### src/rtl/cpu_run_ctrl.sv
// Run controller for the single-cycle MIPS computer: sequences CPU reset, gates the clock enable
// (free-run / pause / single-step) and detects completion store, hang or cycle-budget timeout.
module cpu_run_ctrl #(
    parameter int             N            = 32,
    parameter int             CYCW         = 16,
    parameter int             RESET_CYCLES = 2,
    parameter int             MAX_CYCLES   = 1000,
    parameter logic [N-1:0]   DONE_ADDR    = N'(12),
    parameter logic [N-1:0]   PASS_VALUE   = N'('h96)
) (
    input  logic            clk,
    input  logic            reset,
    input  logic            start,
    input  logic            stop,
    input  logic            step,
    input  logic            step_mode,
    input  logic            memwrite,
    input  logic [N-1:0]    dataadr,
    input  logic [N-1:0]    writedata,
    input  logic [N-1:0]    pc,
    output logic            cpu_reset,
    output logic            cpu_clk_en,
    output logic            running,
    output logic            done,
    output logic            pass,
    output logic            timeout,
    output logic            hang,
    output logic [N-1:0]    result,
    output logic [CYCW-1:0] cycle_count
);

    localparam int RCW = (RESET_CYCLES > 1) ? $clog2(RESET_CYCLES) : 1;

    typedef enum logic [2:0] {
        S_IDLE, S_RST, S_RUN, S_PAUSE, S_STEP, S_DONE
    } state_t;

    state_t          r_state;
    state_t          w_next_state;
    logic [RCW-1:0]  r_rst_cnt;
    logic [CYCW-1:0] r_cycle_count;
    logic [N-1:0]    r_pc_prev;
    logic            r_prev_en;
    logic            r_pass;
    logic            r_timeout;
    logic            r_hang;
    logic [N-1:0]    r_result;

    logic w_en;
    logic w_load;
    logic w_complete;
    logic w_hang;
    logic w_timeout;
    logic w_event;

    assign w_en       = (r_state == S_RUN) || (r_state == S_STEP);
    assign w_load     = start && ((r_state == S_IDLE) || (r_state == S_DONE));
    assign w_complete = w_en && memwrite && (dataadr == DONE_ADDR);
    assign w_hang     = w_en && r_prev_en && (pc == r_pc_prev);
    assign w_timeout  = w_en && (r_cycle_count == CYCW'(MAX_CYCLES - 1));
    assign w_event    = w_complete || w_hang || w_timeout;

    // NOTE: sequential state uses non-blocking assignments so every register samples pre-edge values.
    always_ff @(posedge clk or posedge reset) begin
        if (reset) r_state <= S_IDLE;
        else       r_state <= w_next_state;
    end

    // NOTE: next state defaults to the current state so no path leaves it unassigned (no latch).
    always_comb begin
        w_next_state = r_state;
        case (r_state)
            S_IDLE:  if (start) w_next_state = S_RST;
            S_RST:   if (r_rst_cnt == '0) w_next_state = step_mode ? S_PAUSE : S_RUN;
            S_RUN: begin
                if (w_event)   w_next_state = S_DONE;
                else if (stop) w_next_state = S_PAUSE;
            end
            S_PAUSE: begin
                if (step)       w_next_state = S_STEP;
                else if (start) w_next_state = S_RUN;
            end
            S_STEP:  w_next_state = w_event ? S_DONE : S_PAUSE;
            S_DONE:  if (start) w_next_state = S_RST;
            default: w_next_state = S_IDLE;
        endcase
    end

    // Counters and result flags; event priority is completion > hang > timeout.
    always_ff @(posedge clk or posedge reset) begin
        if (reset) begin
            r_rst_cnt     <= '0;
            r_cycle_count <= '0;
            r_pc_prev     <= '0;
            r_prev_en     <= 1'b0;
            r_pass        <= 1'b0;
            r_timeout     <= 1'b0;
            r_hang        <= 1'b0;
            r_result      <= '0;
        end else if (w_load) begin
            r_rst_cnt     <= RCW'(RESET_CYCLES - 1);
            r_cycle_count <= '0;
            r_prev_en     <= 1'b0;
            r_pass        <= 1'b0;
            r_timeout     <= 1'b0;
            r_hang        <= 1'b0;
            r_result      <= '0;
        end else begin
            if ((r_state == S_RST) && (r_rst_cnt != '0))
                r_rst_cnt <= r_rst_cnt - 1'b1;
            r_prev_en <= w_en;
            if (w_en) begin
                r_cycle_count <= r_cycle_count + 1'b1;
                r_pc_prev     <= pc;
                if (w_complete) begin
                    r_result <= writedata;
                    r_pass   <= (writedata == PASS_VALUE);
                end else if (w_hang) begin
                    r_hang <= 1'b1;
                end else if (w_timeout) begin
                    r_timeout <= 1'b1;
                end
            end
        end
    end

    always_comb begin
        cpu_reset   = (r_state == S_IDLE) || (r_state == S_RST);
        cpu_clk_en  = w_en;
        running     = w_en;
        done        = (r_state == S_DONE);
        pass        = r_pass;
        timeout     = r_timeout;
        hang        = r_hang;
        result      = r_result;
        cycle_count = r_cycle_count;
    end

endmodule

### config.mk
export PLATFORM = ihp-sg13g2
export DESIGN_NAME = cpu_run_ctrl
export DESIGN_NICKNAME = d
export VERILOG_FILES = /design/src/rtl/cpu_run_ctrl.sv
export SDC_FILE = /design/constraint.sdc
export NUM_CORES = 1
export LEC_CHECK = 0
export BUFFER_PORTS_ARGS = -buffer_cell sg13g2_buf_2
export CAP_MARGIN = 20
export CORE_ASPECT_RATIO = 0.9
export CORE_MARGIN = 20
export CORE_UTILIZATION = 35
export CTS_CLUSTER_SIZE = 8
export DETAILED_ROUTE_END_ITERATION = 16
export REMOVE_ABC_BUFFERS = 1
export SLEW_MARGIN = 15
export SYNTH_ARGS = -nofsm -noshare
export SYNTH_HDL_FRONTEND = slang
export SYNTH_SLANG_ARGS = --single-unit
### constraint.sdc
create_clock -name clk -period 3.3 [get_ports clk]
set_input_delay 0 -clock clk [delete_from_list [all_inputs] [get_ports clk]]
set_output_delay 0 -clock clk [all_outputs]
set_load 0.01 [all_outputs]
### ihp-sg13g2_excerpts/config.mk
# From ihp-sg13g2/config.mk (excerpt)
# A value set with ?= is a default, which the design's own settings replace.
export DONT_USE_CELLS += \
sg13g2_lgcp_1 \
sg13g2_sighold \
sg13g2_slgcp_1 \
sg13g2_dfrbp_2
export IO_PLACER_V ?= Metal2
export IO_PLACER_H ?= Metal3
export MIN_ROUTING_LAYER    ?= Metal2
export MAX_ROUTING_LAYER    ?= Metal5
### ihp-sg13g2_excerpts/tech.lef
# From ihp-sg13g2/lef/sg13g2_tech.lef (excerpt)
LAYER Metal1
  TYPE ROUTING ;
  DIRECTION HORIZONTAL ;
  PITCH 0.42 ;
  WIDTH 0.16 ;
END Metal1
LAYER Metal2
  TYPE ROUTING ;
  DIRECTION VERTICAL ;
  PITCH 0.48 ;
  WIDTH 0.20 ;
END Metal2
LAYER Metal3
  TYPE ROUTING ;
  DIRECTION HORIZONTAL ;
  PITCH 0.42 ;
  WIDTH 0.20 ;
END Metal3
LAYER Metal4
  TYPE ROUTING ;
  DIRECTION VERTICAL ;
  PITCH 0.48 ;
  WIDTH 0.20 ;
END Metal4
LAYER Metal5
  TYPE ROUTING ;
  DIRECTION HORIZONTAL ;
  PITCH 0.42 ;
  WIDTH 0.20 ;
END Metal5
# From ihp-sg13g2/lef/sg13g2_stdcell.lef (excerpt)
SITE CoreSite
  CLASS CORE ;
  SIZE 0.48 BY 3.78 ;
END CoreSite
### ihp-sg13g2_excerpts/setRC.tcl
# From ihp-sg13g2/setRC.tcl (excerpt)
# Resistance in kohm and capacitance in pF, per um of wire. Final timing uses extracted values instead.
set_layer_rc -layer Metal2 -resistance 2.53519E-03 -capacitance 1.69121E-04
set_layer_rc -layer Metal3 -resistance 1.54329E-03 -capacitance 1.82832E-04
set_layer_rc -layer Metal4 -resistance 6.31424E-04 -capacitance 1.66454E-04
set_layer_rc -layer Metal5 -resistance 6.84051E-04 -capacitance 8.57431E-05
set_wire_rc -signal -resistance 2.07259E-03 -capacitance 1.73072E-04
set_wire_rc -clock -resistance 2.48603E-03 -capacitance 1.44812E-04
### ihp-sg13g2_excerpts/cells.lib
/* Excerpt of the cell library that the flow read, with its values unchanged. It holds, for a
   selection of cell families, the type with the most total area after synthesis (run 1). It also
   covers part of the worst setup path after layout (run 1). Delay tables are given for some arcs of
   that path, cut to the rows and columns near its slews and loads. Other cells, attributes and
   tables are omitted. */
/* ihp-sg13g2/lib/sg13g2_stdcell_typ_1p20V_25C.lib */
library (sg13g2_stdcell_typ_1p20V_25C) {
  delay_model : table_lookup;
  capacitive_load_unit (1,pf);
  leakage_power_unit : "1pW";
  time_unit : "1ns";
  voltage_unit : "1V";
  nom_temperature : 25;
  nom_voltage : 1.2;
  operating_conditions (sg13g2_stdcell_typ_1p20V_25C) {
    process : 1;
    temperature : 25;
    voltage : 1.2;
  }
  lu_table_template (TIMING_DELAY_7x7ds1) {
    variable_1 : input_net_transition;
    variable_2 : total_output_net_capacitance;
  }
  cell (sg13g2_buf_1) {
    area : 7.2576;
    pin (X) {
      direction : "output";
      function : "A";
      timing () {
        related_pin : "A";
        timing_sense : positive_unate;
        timing_type : combinational;
        cell_rise (TIMING_DELAY_7x7ds1) {
          index_1 ("0.0966, 0.174, 0.3294, 0.6408");
          index_2 ("0.0234, 0.039, 0.0648");
          values ( \
            "0.149228, 0.192875, 0.26469", \
            "0.170779, 0.214343, 0.286279", \
            "0.202704, 0.246186, 0.317797", \
            "0.249008, 0.292117, 0.363637" \
          );
        }
      }
    }
    pin (A) {
      direction : "input";
      capacitance : 0.00226339;
    }
  }
  cell (sg13g2_dfrbpq_1) {
    area : 48.9888;
    cell_leakage_power : 510.516;
    pin (Q) {
      direction : "output";
      function : "IQ";
    }
    pin (CLK) {
      direction : "input";
      capacitance : 0.00276968;
    }
    pin (D) {
      direction : "input";
      capacitance : 0.00141962;
    }
    pin (RESET_B) {
      direction : "input";
      capacitance : 0.00508666;
    }
    ff (IQ,IQN) {
      clear : "RESET_B'";
      clocked_on : "CLK";
      next_state : "D";
    }
  }
  cell (sg13g2_mux2_1) {
    area : 18.144;
    cell_leakage_power : 246.339;
    pin (X) {
      direction : "output";
      function : "(!S*A0)+(S*A1)";
    }
    pin (A0) {
      direction : "input";
      capacitance : 0.00278055;
    }
    pin (A1) {
      direction : "input";
      capacitance : 0.00288461;
    }
    pin (S) {
      direction : "input";
      capacitance : 0.00505031;
    }
  }
  cell (sg13g2_nand2_1) {
    area : 7.2576;
    cell_leakage_power : 81.2456;
    pin (Y) {
      direction : "output";
      function : "!(A*B)";
      timing () {
        related_pin : "B";
        timing_sense : negative_unate;
        timing_type : combinational;
        cell_fall (TIMING_DELAY_7x7ds1) {
          index_1 ("0.0186, 0.0966, 0.174, 0.3294");
          index_2 ("0.001, 0.0234, 0.039");
          values ( \
            "0.0350609, 0.128175, 0.191859", \
            "0.0596944, 0.16506, 0.229528", \
            "0.0739712, 0.196359, 0.264002", \
            "0.0923331, 0.247586, 0.323694" \
          );
        }
      }
    }
    pin (A) {
      direction : "input";
      capacitance : 0.00288593;
    }
    pin (B) {
      direction : "input";
      capacitance : 0.00297812;
    }
  }
  cell (sg13g2_nor4_2) {
    area : 21.7728;
    pin (Y) {
      direction : "output";
      function : "!(A+B+C+D)";
      timing () {
        related_pin : "A";
        timing_sense : negative_unate;
        timing_type : combinational;
        cell_rise (TIMING_DELAY_7x7ds1) {
          index_1 ("0.0186, 0.0966");
          index_2 ("0.001, 0.0468");
          values ( \
            "0.111204, 0.386114", \
            "0.13666, 0.41212" \
          );
        }
      }
    }
    pin (A) {
      direction : "input";
      capacitance : 0.00575888;
    }
    pin (B) {
      direction : "input";
      capacitance : 0.00571716;
    }
    pin (C) {
      direction : "input";
      capacitance : 0.00567206;
    }
    pin (D) {
      direction : "input";
      capacitance : 0.00553397;
    }
  }
  cell (sg13g2_or4_1) {
    area : 14.5152;
    pin (X) {
      direction : "output";
      function : "(A+B+C+D)";
      timing () {
        related_pin : "B";
        timing_sense : positive_unate;
        timing_type : combinational;
        cell_fall (TIMING_DELAY_7x7ds1) {
          index_1 ("0.0966, 0.174");
          index_2 ("0.001, 0.0234, 0.039");
          values ( \
            "0.207851, 0.294941, 0.336359", \
            "0.227657, 0.315357, 0.35701" \
          );
        }
      }
    }
    pin (A) {
      direction : "input";
      capacitance : 0.00258785;
    }
    pin (B) {
      direction : "input";
      capacitance : 0.00249715;
    }
    pin (C) {
      direction : "input";
      capacitance : 0.00246439;
    }
    pin (D) {
      direction : "input";
      capacitance : 0.00238229;
    }
  }
  cell (sg13g2_xnor2_1) {
    area : 14.5152;
    cell_leakage_power : 194.767;
    pin (Y) {
      direction : "output";
      function : "!(A^B)";
    }
    pin (A) {
      direction : "input";
      capacitance : 0.00562179;
    }
    pin (B) {
      direction : "input";
      capacitance : 0.00508831;
    }
  }
}
# Cells and area after synthesis (run 1), for the excerpt's cell types
# lib_cell n total_area_um2
set synth_cells_by_type {}
lappend synth_cells_by_type {dfrbpq_1 88 4311.0}
lappend synth_cells_by_type {mux2_1 32 580.6}
lappend synth_cells_by_type {xnor2_1 36 522.5}
lappend synth_cells_by_type {nand2_1 70 508.0}
lappend synth_cells_by_type {buf_1 8 58.1}
lappend synth_cells_by_type {nor4_2 2 43.5}
lappend synth_cells_by_type {or4_1 3 43.5}
lappend synth_cells_by_type {{other types (21)} 178 1805.3}
lappend synth_cells_by_type {{all cells} 417 7872.6}

# Worst setup path after layout (run 1), arc by arc
# Extracted parasitics: loads include the wires, and delays are computed at the effective capacitance, not at the whole load.
dict set report layout_path_start {
  path_kind {reg2reg}
  launch_clk_at_ns 0.2937
}
# lib_cell arc edge_in_out wire_delay_in_ns input_slew_ns fanout load_pF arc_delay_ns
set layout_path_arcs {}
lappend layout_path_arcs {dfrbpq_1 {CLK to Q} {rise to fall} 0.0000 0.0280 5 0.0200 0.2052}
lappend layout_path_arcs {xnor2_1 {B to Y} {fall to fall} 0.0000 0.0689 4 0.0193 0.1682}
lappend layout_path_arcs {or4_1 {B to X} {fall to fall} 0.0002 0.1297 2 0.0120 0.2589}
lappend layout_path_arcs {nor4_2 {A to Y} {fall to rise} 0.0002 0.0700 4 0.0230 0.2596}
lappend layout_path_arcs {buf_1 {A to X} {rise to rise} 0.0007 0.2520 8 0.0315 0.2092}
lappend layout_path_arcs {buf_1 {A to X} {rise to rise} 0.0005 0.1352 8 0.0364 0.1957}
lappend layout_path_arcs {buf_1 {A to X} {rise to rise} 0.0009 0.1539 8 0.0320 0.1889}
lappend layout_path_arcs {buf_1 {A to X} {rise to rise} 0.0003 0.1363 8 0.0327 0.1860}
lappend layout_path_arcs {nand2_1 {B to Y} {rise to fall} 0.0004 0.1393 1 0.0036 0.0810}
lappend layout_path_arcs {o21ai_1 {B1 to Y} {fall to rise} 0.0000 0.0459 1 0.0030 0.0420}
dict set report layout_path_end {
  arrival_ns 2.0917
  required_time_ns 3.4716
  setup_slack_ns 1.3798
}

==> results of run 1 <==
## worst register-to-register path, stage by stage (launching register included)
cell and delay [ns]:
dfrbpq_1 0.21, xnor2_1 0.17, or4_1 0.26, nor4_2 0.26
buf_1 0.21, buf_1 0.20, buf_1 0.19, buf_1 0.19
nand2_1 0.08, o21ai_1 0.04
## worst max-delay path by stage
stage,start,to,slack [ns],depth (start not counted)
floorplan,r_state[1],result[31],1.07,5
global placement,r_state[2],result[10],1.42,9
detailed placement,r_state[2],result[11],1.34,9
CTS,r_state[2],result[11],1.33,9
global route,r_state[2],result[12],1.19,9
finish,r_state[2],result[11],1.38,9
## synth_stat cells, types with 8 or more instances
library cell and n:
dfrbpq_1 88, nand2_1 70, o21ai_1 40, xor2_1 11, inv_1 9, buf_1 8
mux2_1 32, nand4_1 17, xnor2_1 36, nor4_1 18, nand3_1 14, buf_2 8
nor2_1 21
## placed cells by master (no fill, tap or decap), drive strengths merged, types with 5 or more instances in the layout
cell type    count
nand4           17
nor3             5
nor2            21
dfrbpq          88
nand3           14
inv             17
o21ai           40
xor2            11
mux2            32
nor4            20
buf            212
dlygate4sd3     68
nand2           70
xnor2           36
## timing repair
item	4_1_cts	5_1_grt
hold buffers	68	0
endpoints found under the setup margin	0	0
endpoints found under the hold margin	71	0
## stage by stage
stage / hold WS, ns / worst slack [ns] / power (uW) / cells / util, %
final: 0.0424 / 1.38 / 3730 / 680 / 52.0
after detailed placement: 0.176 / 1.34 / 2630 / 587 / 43.1
after floorplan: 0.0956 / 1.07 / 2400 / 392 / -
after CTS: 0.0390 / 1.33 / 3760 / 680 / 52.0
after global placement: 0.171 / 1.42 / 2600 / 587 / 43.1
after global routing: 0.0320 / 1.19 / 3890 / 680 / 52.0
## area by class of cell
type,instances,area [sq um],share of cell area [%]
sequential,88,4310,38.6
timing repair buffer,263,2810,25.2
clock inverter,8,43.5,0.390
inverter,9,49.0,0.439
clock buffer,17,749,6.71
multi-input combinational,295,3210,28.7
## report_power, final
group	internal (uW)	switching, uW	total [uW]
registers	1790	101	1890
logic	443	335	778
clock network	733	331	1070
## sequential cells by signal, indices dropped and copies added, names as in the netlist
name / flops
hang: 1
r_rst_cnt: 1
cycle_count: 16
pass: 1
r_prev_en: 1
timeout: 1
r_pc_prev: 32
r_state: 3
result: 32
## routing by layer
layer / global-route usage (%) / share of wire [%]
Metal3: 10.9 / 42
Metal2: 18.3 / 56
Metal4: 0.0123 / 1.3
Metal5: 0 / 0
## kinds of logic (layout without fill, tap and decap cells)
group | count (synthesis) | after routing | synth area share, %
and+or+nand+nor | 170 | 170 | 19.3
DFF | 88 | 88 | 54.8
xor gates and xnor gates | 47 | 47 | 8.67
AOI/OAI and AO/OA | 46 | 46 | 5.39
buffers and inverters | 34 | 297 | 4.52
muxes | 32 | 32 | 7.38
==> impl_metrics.py, run 1 <==
metrics = {
    "worst_setup_path": {
        "r2r_slack_ns": 1.38,
        "reg2reg_from": "r_state[2]",
        "crit_family": "buffers and inverters",
        "cp-start-kind": "register",
        "critical-path-slowest-cell": "or4_1",
        "critPathKind": "reg -> reg",
        "slowest_delay_ns": 0.26,
        "reg2reg_to": "result[11]",
        "reg2reg_depth": 9,
        "critPathCaptureType": "register",
        "crit_top_cell": "buf_1",
        "crit_chain": "xnor2_1 -> or4_1 -> nor4_2 -> buf_1 -> buf_1 -> buf_1 -> buf_1 -> nand2_1 -> o21ai_1",
        "timing.critical_path.buf_inv": 4,
        "critPathMaxFanout": 8,
        "worstPathRequired_ns": 3.47,
        "arrival_ns": 2.09,
    },
    "final_layout": {
        "syn_to_final_growth_pct": 41.9,
        "n_antenna_cell": 0,
        "n_fill_cell": 1167,
        "fin_area_sq_um": 11200,
        "drive_above_1_share_pct": 25.9,
        "fin_nets": 777,
    },
    "timing": {
        "final.period_utilization_pct": 58.2,
        "fmax_mhz": 521,
        "setup_violations": 0,
        "finalMaxSlewViolations": 0,
        "grt_setup_unrepaired": "no",
        "hold_violations": 0,
        "fin_crit_ns": 1.92,
        "tightest_slew_ns": 0.491,
        "drv_fanout": 1,
        "relSlewSlack_pct": 80.4,
        "fin_skew_ns": 0.0135,
        "setup_tns_ns": 0,
    },
    "clock_tree": {
        "postCtsSetupRepairBufs": 0,
        "cts_buffers": 17,
        "cts.path.max_buffers": 2,
        "path_clk_slew_ns": 0.03,
        "cts-resized-gates": 0,
        "tritoncts": "done",
        "clk_latency_ns": 0.31,
        "htreeDepth": 4,
        "cts.sinks": 88,
        "root_buffer": "buf_8",
    },
    "global_routing": {
        "grt_pass1_vias": 4135,
        "grt_pass1_wl_microns": 28700,
        "grt_max_degree": 17,
        "globalRoute.totalOverflow": 0,
        "antenna_found_initial": 0,
        "track_usage_pct": 7.10,
    },
    "drt": {
        "drt_iter0_markers": 128,
        "dr_wl_metal3_microns": 7990,
        "metal2_length_microns": 10600,
        "via_count": 3848,
        "viasPerCell": 5.66,
        "drc_errors": 0,
        "wl_metal4_microns": 249,
        "first_pass_iters": 4,
        "wl_microns": 18900,
        "drt-wirelength-per-cell_microns": 27.8,
        "ant_nets": 0,
    },
    "floorplan": {
        "taps": 0,
        "coreArea_sq_um": 21500,
        "die_area_sq_um": 36100,
        "dieHeight_microns": 182,
        "die_w_microns": 198,
        "start_util_pct": 36.6,
        "fp-row-count": 36,
        "ioPinCount": 158,
    },
    "min_path": {
        "worst_hold_path_type": "in -> reg",
        "hold-path-cell-count": 4,
        "hp-start": "dataadr[2]",
        "hold_end": "result[30]",
    },
    "placement": {
        "port_buffers": 157,
        "placed_area_sq_um": 9270,
        "gp_congestion": 0.575,
        "dpl.hpwl_microns": 14700,
    },
    "yosys": {
        "ys_seq_area_share_pct": 54.8,
        "synth_area_leaders": "dfrbpq_1 (55%), mux2_1 (7.4%), xnor2_1 (6.6%), nand2_1 (6.5%), o21ai_1 (4.6%)",
        "ys_types": 28,
        "ys.flop_type": "dfrbpq_1",
        "ys_ff_latch": 88,
        "synth_top_area_share_pct": 54.8,
        "syn-cell-area_sq_um": 7870,
        "yosysWarnings": 1,
        "syn_inst": 417,
        "yosysTopAreaCell": "dfrbpq_1",
        "syn-mean-instance-area_sq_um": 18.9,
    },
    "pwr": {
        "p_leak_uw": 0.740,
        "p_per_area_nw_per_um2": 334,
        "ir_worst_vdd_mv": 5.70,
    },
    "flow_run": {
        "maxCapViolCount": 0,
    },
    "outcome": {
        "status": "complete, but fails checks",
        "violations": "fanout limit",
    },
}
(Power assumes the default switching activity.)
==> run 2, diff against run 1 <==
clock period = 1.75 ns   (was 3.3 ns; I/O delays follow)
==> impl_metrics.py, run 2 (synthesized netlist as in run 1, its figures left out) <==
metrics = {
    "clock_tree": {
        "path_clk_slew_ns": 0.03,
        "postCtsSetupRepairBufs": 0,
        "htreeDepth": 4,
        "cts.path.max_buffers": 2,
        "cts_buffers": 17,
        "root_buffer": "buf_8",
        "clk_latency_ns": 0.29,
        "tritoncts": "done",
        "cts.sinks": 88,
    },
    "drt": {
        "ant_nets": 0,
        "drt-wirelength-per-cell_microns": 27.8,
        "drc_errors": 0,
        "via_count": 3890,
        "drt_iter0_markers": 162,
        "first_pass_iters": 4,
        "wl_microns": 18900,
        "viasPerCell": 5.70,
    },
    "final_layout": {
        "n_antenna_cell": 0,
        "drive_above_1_share_pct": 27.3,
        "instances_no_fill": 682,
        "syn_to_final_growth_pct": 42.1,
        "layout_common_cells": "buf_2 (166), dfrbpq_1 (88), nand2_1 (70), dlygate4sd3_1 (65), o21ai_1 (40)",
        "fin_nets": 779,
        "final_common_cell": "buf_2",
    },
    "floorplan": {
        "start_util_pct": 36.6,
        "die_w_microns": 198,
        "dieHeight_microns": 182,
        "fp-row-count": 36,
        "taps": 0,
        "coreArea_sq_um": 21500,
        "die_area_sq_um": 36100,
        "ioPinCount": 158,
    },
    "pwr": {
        "p_leak_uw": 0.737,
        "ir_worst_vdd_mv": 4.75,
        "finalPower_uw": 7040,
        "p_per_area_nw_per_um2": 629,
    },
    "placement": {
        "dp_cells": 592,
        "port_buffers": 157,
        "dpl.hpwl_microns": 14700,
        "gp_congestion": 0.575,
    },
    "worst_setup_path": {
        "crit_top_cell": "buf_2",
        "worstPathRequired_ns": 1.75,
        "critPathCaptureType": "output port",
        "crit_chain": "xnor2_1 -> or2_1 -> inv_1 -> buf_2 -> buf_1 -> buf_2",
        "critical-path-slowest-cell": "or2_1",
        "slowest_delay_ns": 0.25,
        "crit_family": "buffers and inverters",
        "critPathMaxFanout": 8,
        "cp-start-kind": "register",
        "arrival_ns": 1.57,
        "timing.critical_path.buf_inv": 4,
        "critPathKind": "reg -> out",
    },
    "global_routing": {
        "grt_pass1_wl_microns": 28300,
        "antenna_found_initial": 0,
        "globalRoute.totalOverflow": 0,
        "grt_pass1_vias": 4056,
        "track_usage_pct": 7.00,
        "grt_max_degree": 17,
    },
    "timing": {
        "fin_skew_ns": 0.00272,
        "relSlewSlack_pct": 81.9,
        "fin_hold_ws_ns": 0.0239,
        "hold_violations": 0,
        "fmax_mhz": 636,
        "drv_fanout": 1,
        "final.period_utilization_pct": 89.9,
        "fin_crit_ns": 1.57,
        "finalMaxSlewViolations": 0,
        "tightest_slew_ns": 0.454,
        "setup_violations": 0,
        "grt_setup_unrepaired": "no",
    },
    "outcome": {
        "violations": "fanout limit",
        "status": "complete, but fails checks",
    },
    "flow_run": {
        "maxCapViolCount": 0,
    },
    "min_path": {
        "worst_hold_path_type": "in -> reg",
    },
}
-- run 2: cell count changes in the layout (fill, tap and decap cells not counted), sizes merged --
cell / change
buf: +5
dlygate4sd3: -3
-- run 2: where the power goes --
group | switching [uW] | total (uW) | internal, uW
clock | 630 | 2010 | 1380
sequential | 193 | 3560 | 3370
combinational | 624 | 1470 | 843
total | 1450 | 7040 | 5590
-- run 2: worst paths after layout --
| path | slack (ns) | cells past startpoint | from | endpoint |
|---|---|---|---|---|
| worst max-delay path | 0.18 | 6 | r_state[2] | running |
| worst min-delay path | 0.02 | 4 | stop | r_state[0] |
| worst max register to register | 0.22 | 8 | r_state[2] | result[27] |
| worst min register to register | 0.29 | 2 | result[7] | result[7] |
| max in group asynchronous | 1.06 | 5 | reset | result[15] |
| min in group asynchronous | 0.07 | 2 | reset | r_pc_prev[12] |
-- run 2: timing repair --
action | CTS | global route
gates resized for setup | 0 | 0
endpoints found under the hold margin | 66 | 0
hold buffers | 65 | 0
-- run 2: per-stage QoR --
stage / cell area [sq um] / setup slack [ns] / utilization, % / setup TNS, ns
after floorplan: 7570 / -0.480 / - / -13.35
after CTS: 11200 / 0.144 / 52.1 / 0
after global routing: 11200 / 0.0513 / 52.1 / 0
after detailed placement: 9340 / 0.223 / 43.4 / 0
final: 11200 / 0.178 / 52.1 / 0
after global placement: 9340 / 0.275 / 43.4 / 0
-- run 2: final cells by class --
class / instances / area, sq um
clock buffers: 17 / 749
clock inverters: 8 / 43.5
fillers: 1172 / 10300
inverters: 9 / 49.0
multi-input cells: 295 / 3210
flip-flops and latches: 88 / 4310
repair buffers: 265 / 2830
-- run 2: layer usage --
metal	global-route usage (%)	wire length, microns	vias up
Metal1	-	-	2032
Metal2	18.4	10700	1796
Metal3	10.5	7910	62
Metal4	0	305	0
Metal5	0	0	-
-- run 2: tightest hold or removal path: stages --
cell	delay, ns
buf_2	0.06
nor2_1	0.04
and4_1	0.09
a22oi_1	0.07
==> run 3, diff against run 2 <==
BUFFER_PORTS_ARGS = not set   (was -buffer_cell sg13g2_buf_2)
DONT_BUFFER_PORTS = 1   (was not set)
==> impl_metrics.py, run 3 (synthesized netlist as in run 1, its figures left out) <==
metrics = {
    "timing": {
        "final.period_utilization_pct": 86.9,
        "grt_setup_unrepaired": "no",
        "fin_crit_ns": 1.52,
        "relSlewSlack_pct": 78.8,
        "drv_fanout": 1,
        "tightest_slew_ns": 0.533,
        "fin_skew_ns": 0.00838,
        "hold_violations": 0,
        "finalMaxSlewViolations": 0,
        "setup_violations": 0,
        "fmax_mhz": 657,
    },
    "worst_setup_path": {
        "crit_chain": "xnor2_1 -> or4_1 -> nor4_2 -> buf_1 -> buf_1 -> nand2_1 -> o21ai_1",
        "critPathCaptureType": "register",
        "r2r_slack_ns": 0.23,
        "reg2reg_to": "result[14]",
        "reg2reg_from": "r_state[1]",
        "startpoint": "r_state[1]",
        "worstPathRequired_ns": 1.92,
        "arrival_ns": 1.69,
        "critical-path-slowest-cell": "or4_1",
        "critPathMaxFanout": 8,
        "slowest_delay_ns": 0.26,
        "crit_top_cell": "buf_1",
        "critPathKind": "reg -> reg",
        "reg2reg_depth": 7,
        "cp-start-kind": "register",
    },
    "final_layout": {
        "layout_common_cells": "dfrbpq_1 (88), nand2_1 (70), dlygate4sd3_1 (68), o21ai_1 (40), buf_1 (38)",
        "n_antenna_cell": 0,
        "final_common_cell": "dfrbpq_1",
        "drive_above_1_share_pct": 4.36,
        "n_fill_cell": 1224,
        "fin_nets": 624,
        "syn_to_final_growth_pct": 24.3,
        "instances_no_fill": 527,
        "fin_area_sq_um": 9790,
    },
    "global_routing": {
        "grt_pass1_wl_microns": 27200,
        "globalRoute.totalOverflow": 0,
        "grt_pass1_vias": 3533,
        "antenna_found_initial": 0,
        "grt_max_degree": 17,
        "track_usage_pct": 6.92,
    },
    "pwr": {
        "finalPower_uw": 6940,
        "ir_worst_vdd_mv": 14.8,
        "p_seq_share_pct": 51.6,
        "p_per_area_nw_per_um2": 709,
        "combPwrFrac_pct": 19.4,
        "switching_share_pct": 20.6,
        "power.internal_uw": 5510,
        "power.net_switching_uw": 1430,
        "p_leak_uw": 0.805,
        "p_clk_share_pct": 29.0,
    },
    "placement": {
        "dp_cells": 434,
        "placed_area_sq_um": 7880,
        "dpl.hpwl_microns": 14000,
        "gp_congestion": 0.567,
        "port_buffers": 0,
    },
    "floorplan": {
        "die_w_microns": 198,
        "dieHeight_microns": 182,
        "taps": 0,
        "die_area_sq_um": 36100,
        "start_util_pct": 36.6,
        "ioPinCount": 158,
        "fp-row-count": 36,
        "coreArea_sq_um": 21500,
    },
    "clock_tree": {
        "tritoncts": "done",
        "clk_latency_ns": 0.30,
        "postCtsSetupRepairBufs": 0,
        "cts.sinks": 88,
        "cts.path.max_buffers": 2,
        "root_buffer": "buf_8",
        "path_clk_slew_ns": 0.03,
        "htreeDepth": 4,
        "cts_buffers": 17,
    },
    "outcome": {
        "violations": "fanout limit",
        "status": "complete, but fails checks",
    },
    "drt": {
        "wl_microns": 18400,
        "first_pass_iters": 4,
        "ant_nets": 0,
        "via_count": 3303,
        "drt-wirelength-per-cell_microns": 34.8,
        "drt_iter0_markers": 152,
        "drc_errors": 0,
        "viasPerCell": 6.27,
    },
    "min_path": {
        "worst_hold_path_type": "in -> async",
    },
    "flow_run": {
        "maxCapViolCount": 0,
    },
}
[run 3: cell count changes in the layout (fill, tap and decap cells not counted), sizes merged]
cell	previous run	this run
dlygate4sd3	65	68
buf	217	59
[run 3: per-stage QoR]
step	setup slack, ns	hold slack (ns)	utilization, %	TNS, ns
2_1_floorplan	-0.480	0.0956	-	-13.35
3_3_place_gp	0.303	0.0974	36.7	0
3_5_place_dp	0.233	0.100	36.7	0
4_1_cts	0.202	0.0144	45.5	0
5_1_grt	0.0582	0.0210	45.5	0
6_report	0.229	0.00482	45.5	0
[run 3: area by class of cell]
cell class | count | area [sq um] | area share [%]
repair buffers | 110 | 1430 | 14.6
multi-input cells | 295 | 3210 | 32.8
flip-flops and latches | 88 | 4310 | 44.0
clock inverters | 8 | 43.5 | 0.445
inverters | 9 | 49.0 | 0.501
clock buffers | 17 | 749 | 7.66
[run 3: worst max path at each step]
| stage | depth (start not counted) | slack [ns] | endpoint |
|---|---|---|---|
| final | 7 | 0.23 | result[14] |
| after global routing | 7 | 0.06 | result[20] |
| after CTS | 7 | 0.20 | result[14] |
| after detailed placement | 7 | 0.23 | result[14] |
| after global placement | 7 | 0.30 | result[19] |
| after floorplan | 5 | -0.48 | result[31] |
[run 3: power by group through the flow]
stage | clock network, uW | registers, uW | logic [uW]
finish | 2010 | 3580 | 1350
global route | 2130 | 3610 | 1490
CTS | 2050 | 3580 | 1370
detailed placement | 0 | 3600 | 1260
global placement | 0 | 3580 | 1220
floorplan | 0 | 3570 | 951
[run 3: worst max-delay path: cells and delay by family, from the launching register on]
kind	cells	cell delay, ns
buffers and inverters	2	0.40
xor gates and xnor gates	1	0.17
and+or+nand+nor	3	0.54
AOI/OAI and AO/OA	1	0.04
DFF	1	0.24
[run 3: timing repair]
item	4_1_cts	5_1_grt
endpoints found under the hold margin	73	0
hold buffers	68	0
resized for setup	0	0
endpoints found under the setup margin	0	0
[run 3: layer usage]
metal	vias up	wire length, microns	global-route usage, %
Metal5	-	0	0
Metal2	1512	10100	17.6
Metal4	0	422	0
Metal1	1726	-	-
Metal3	65	7850	10.8
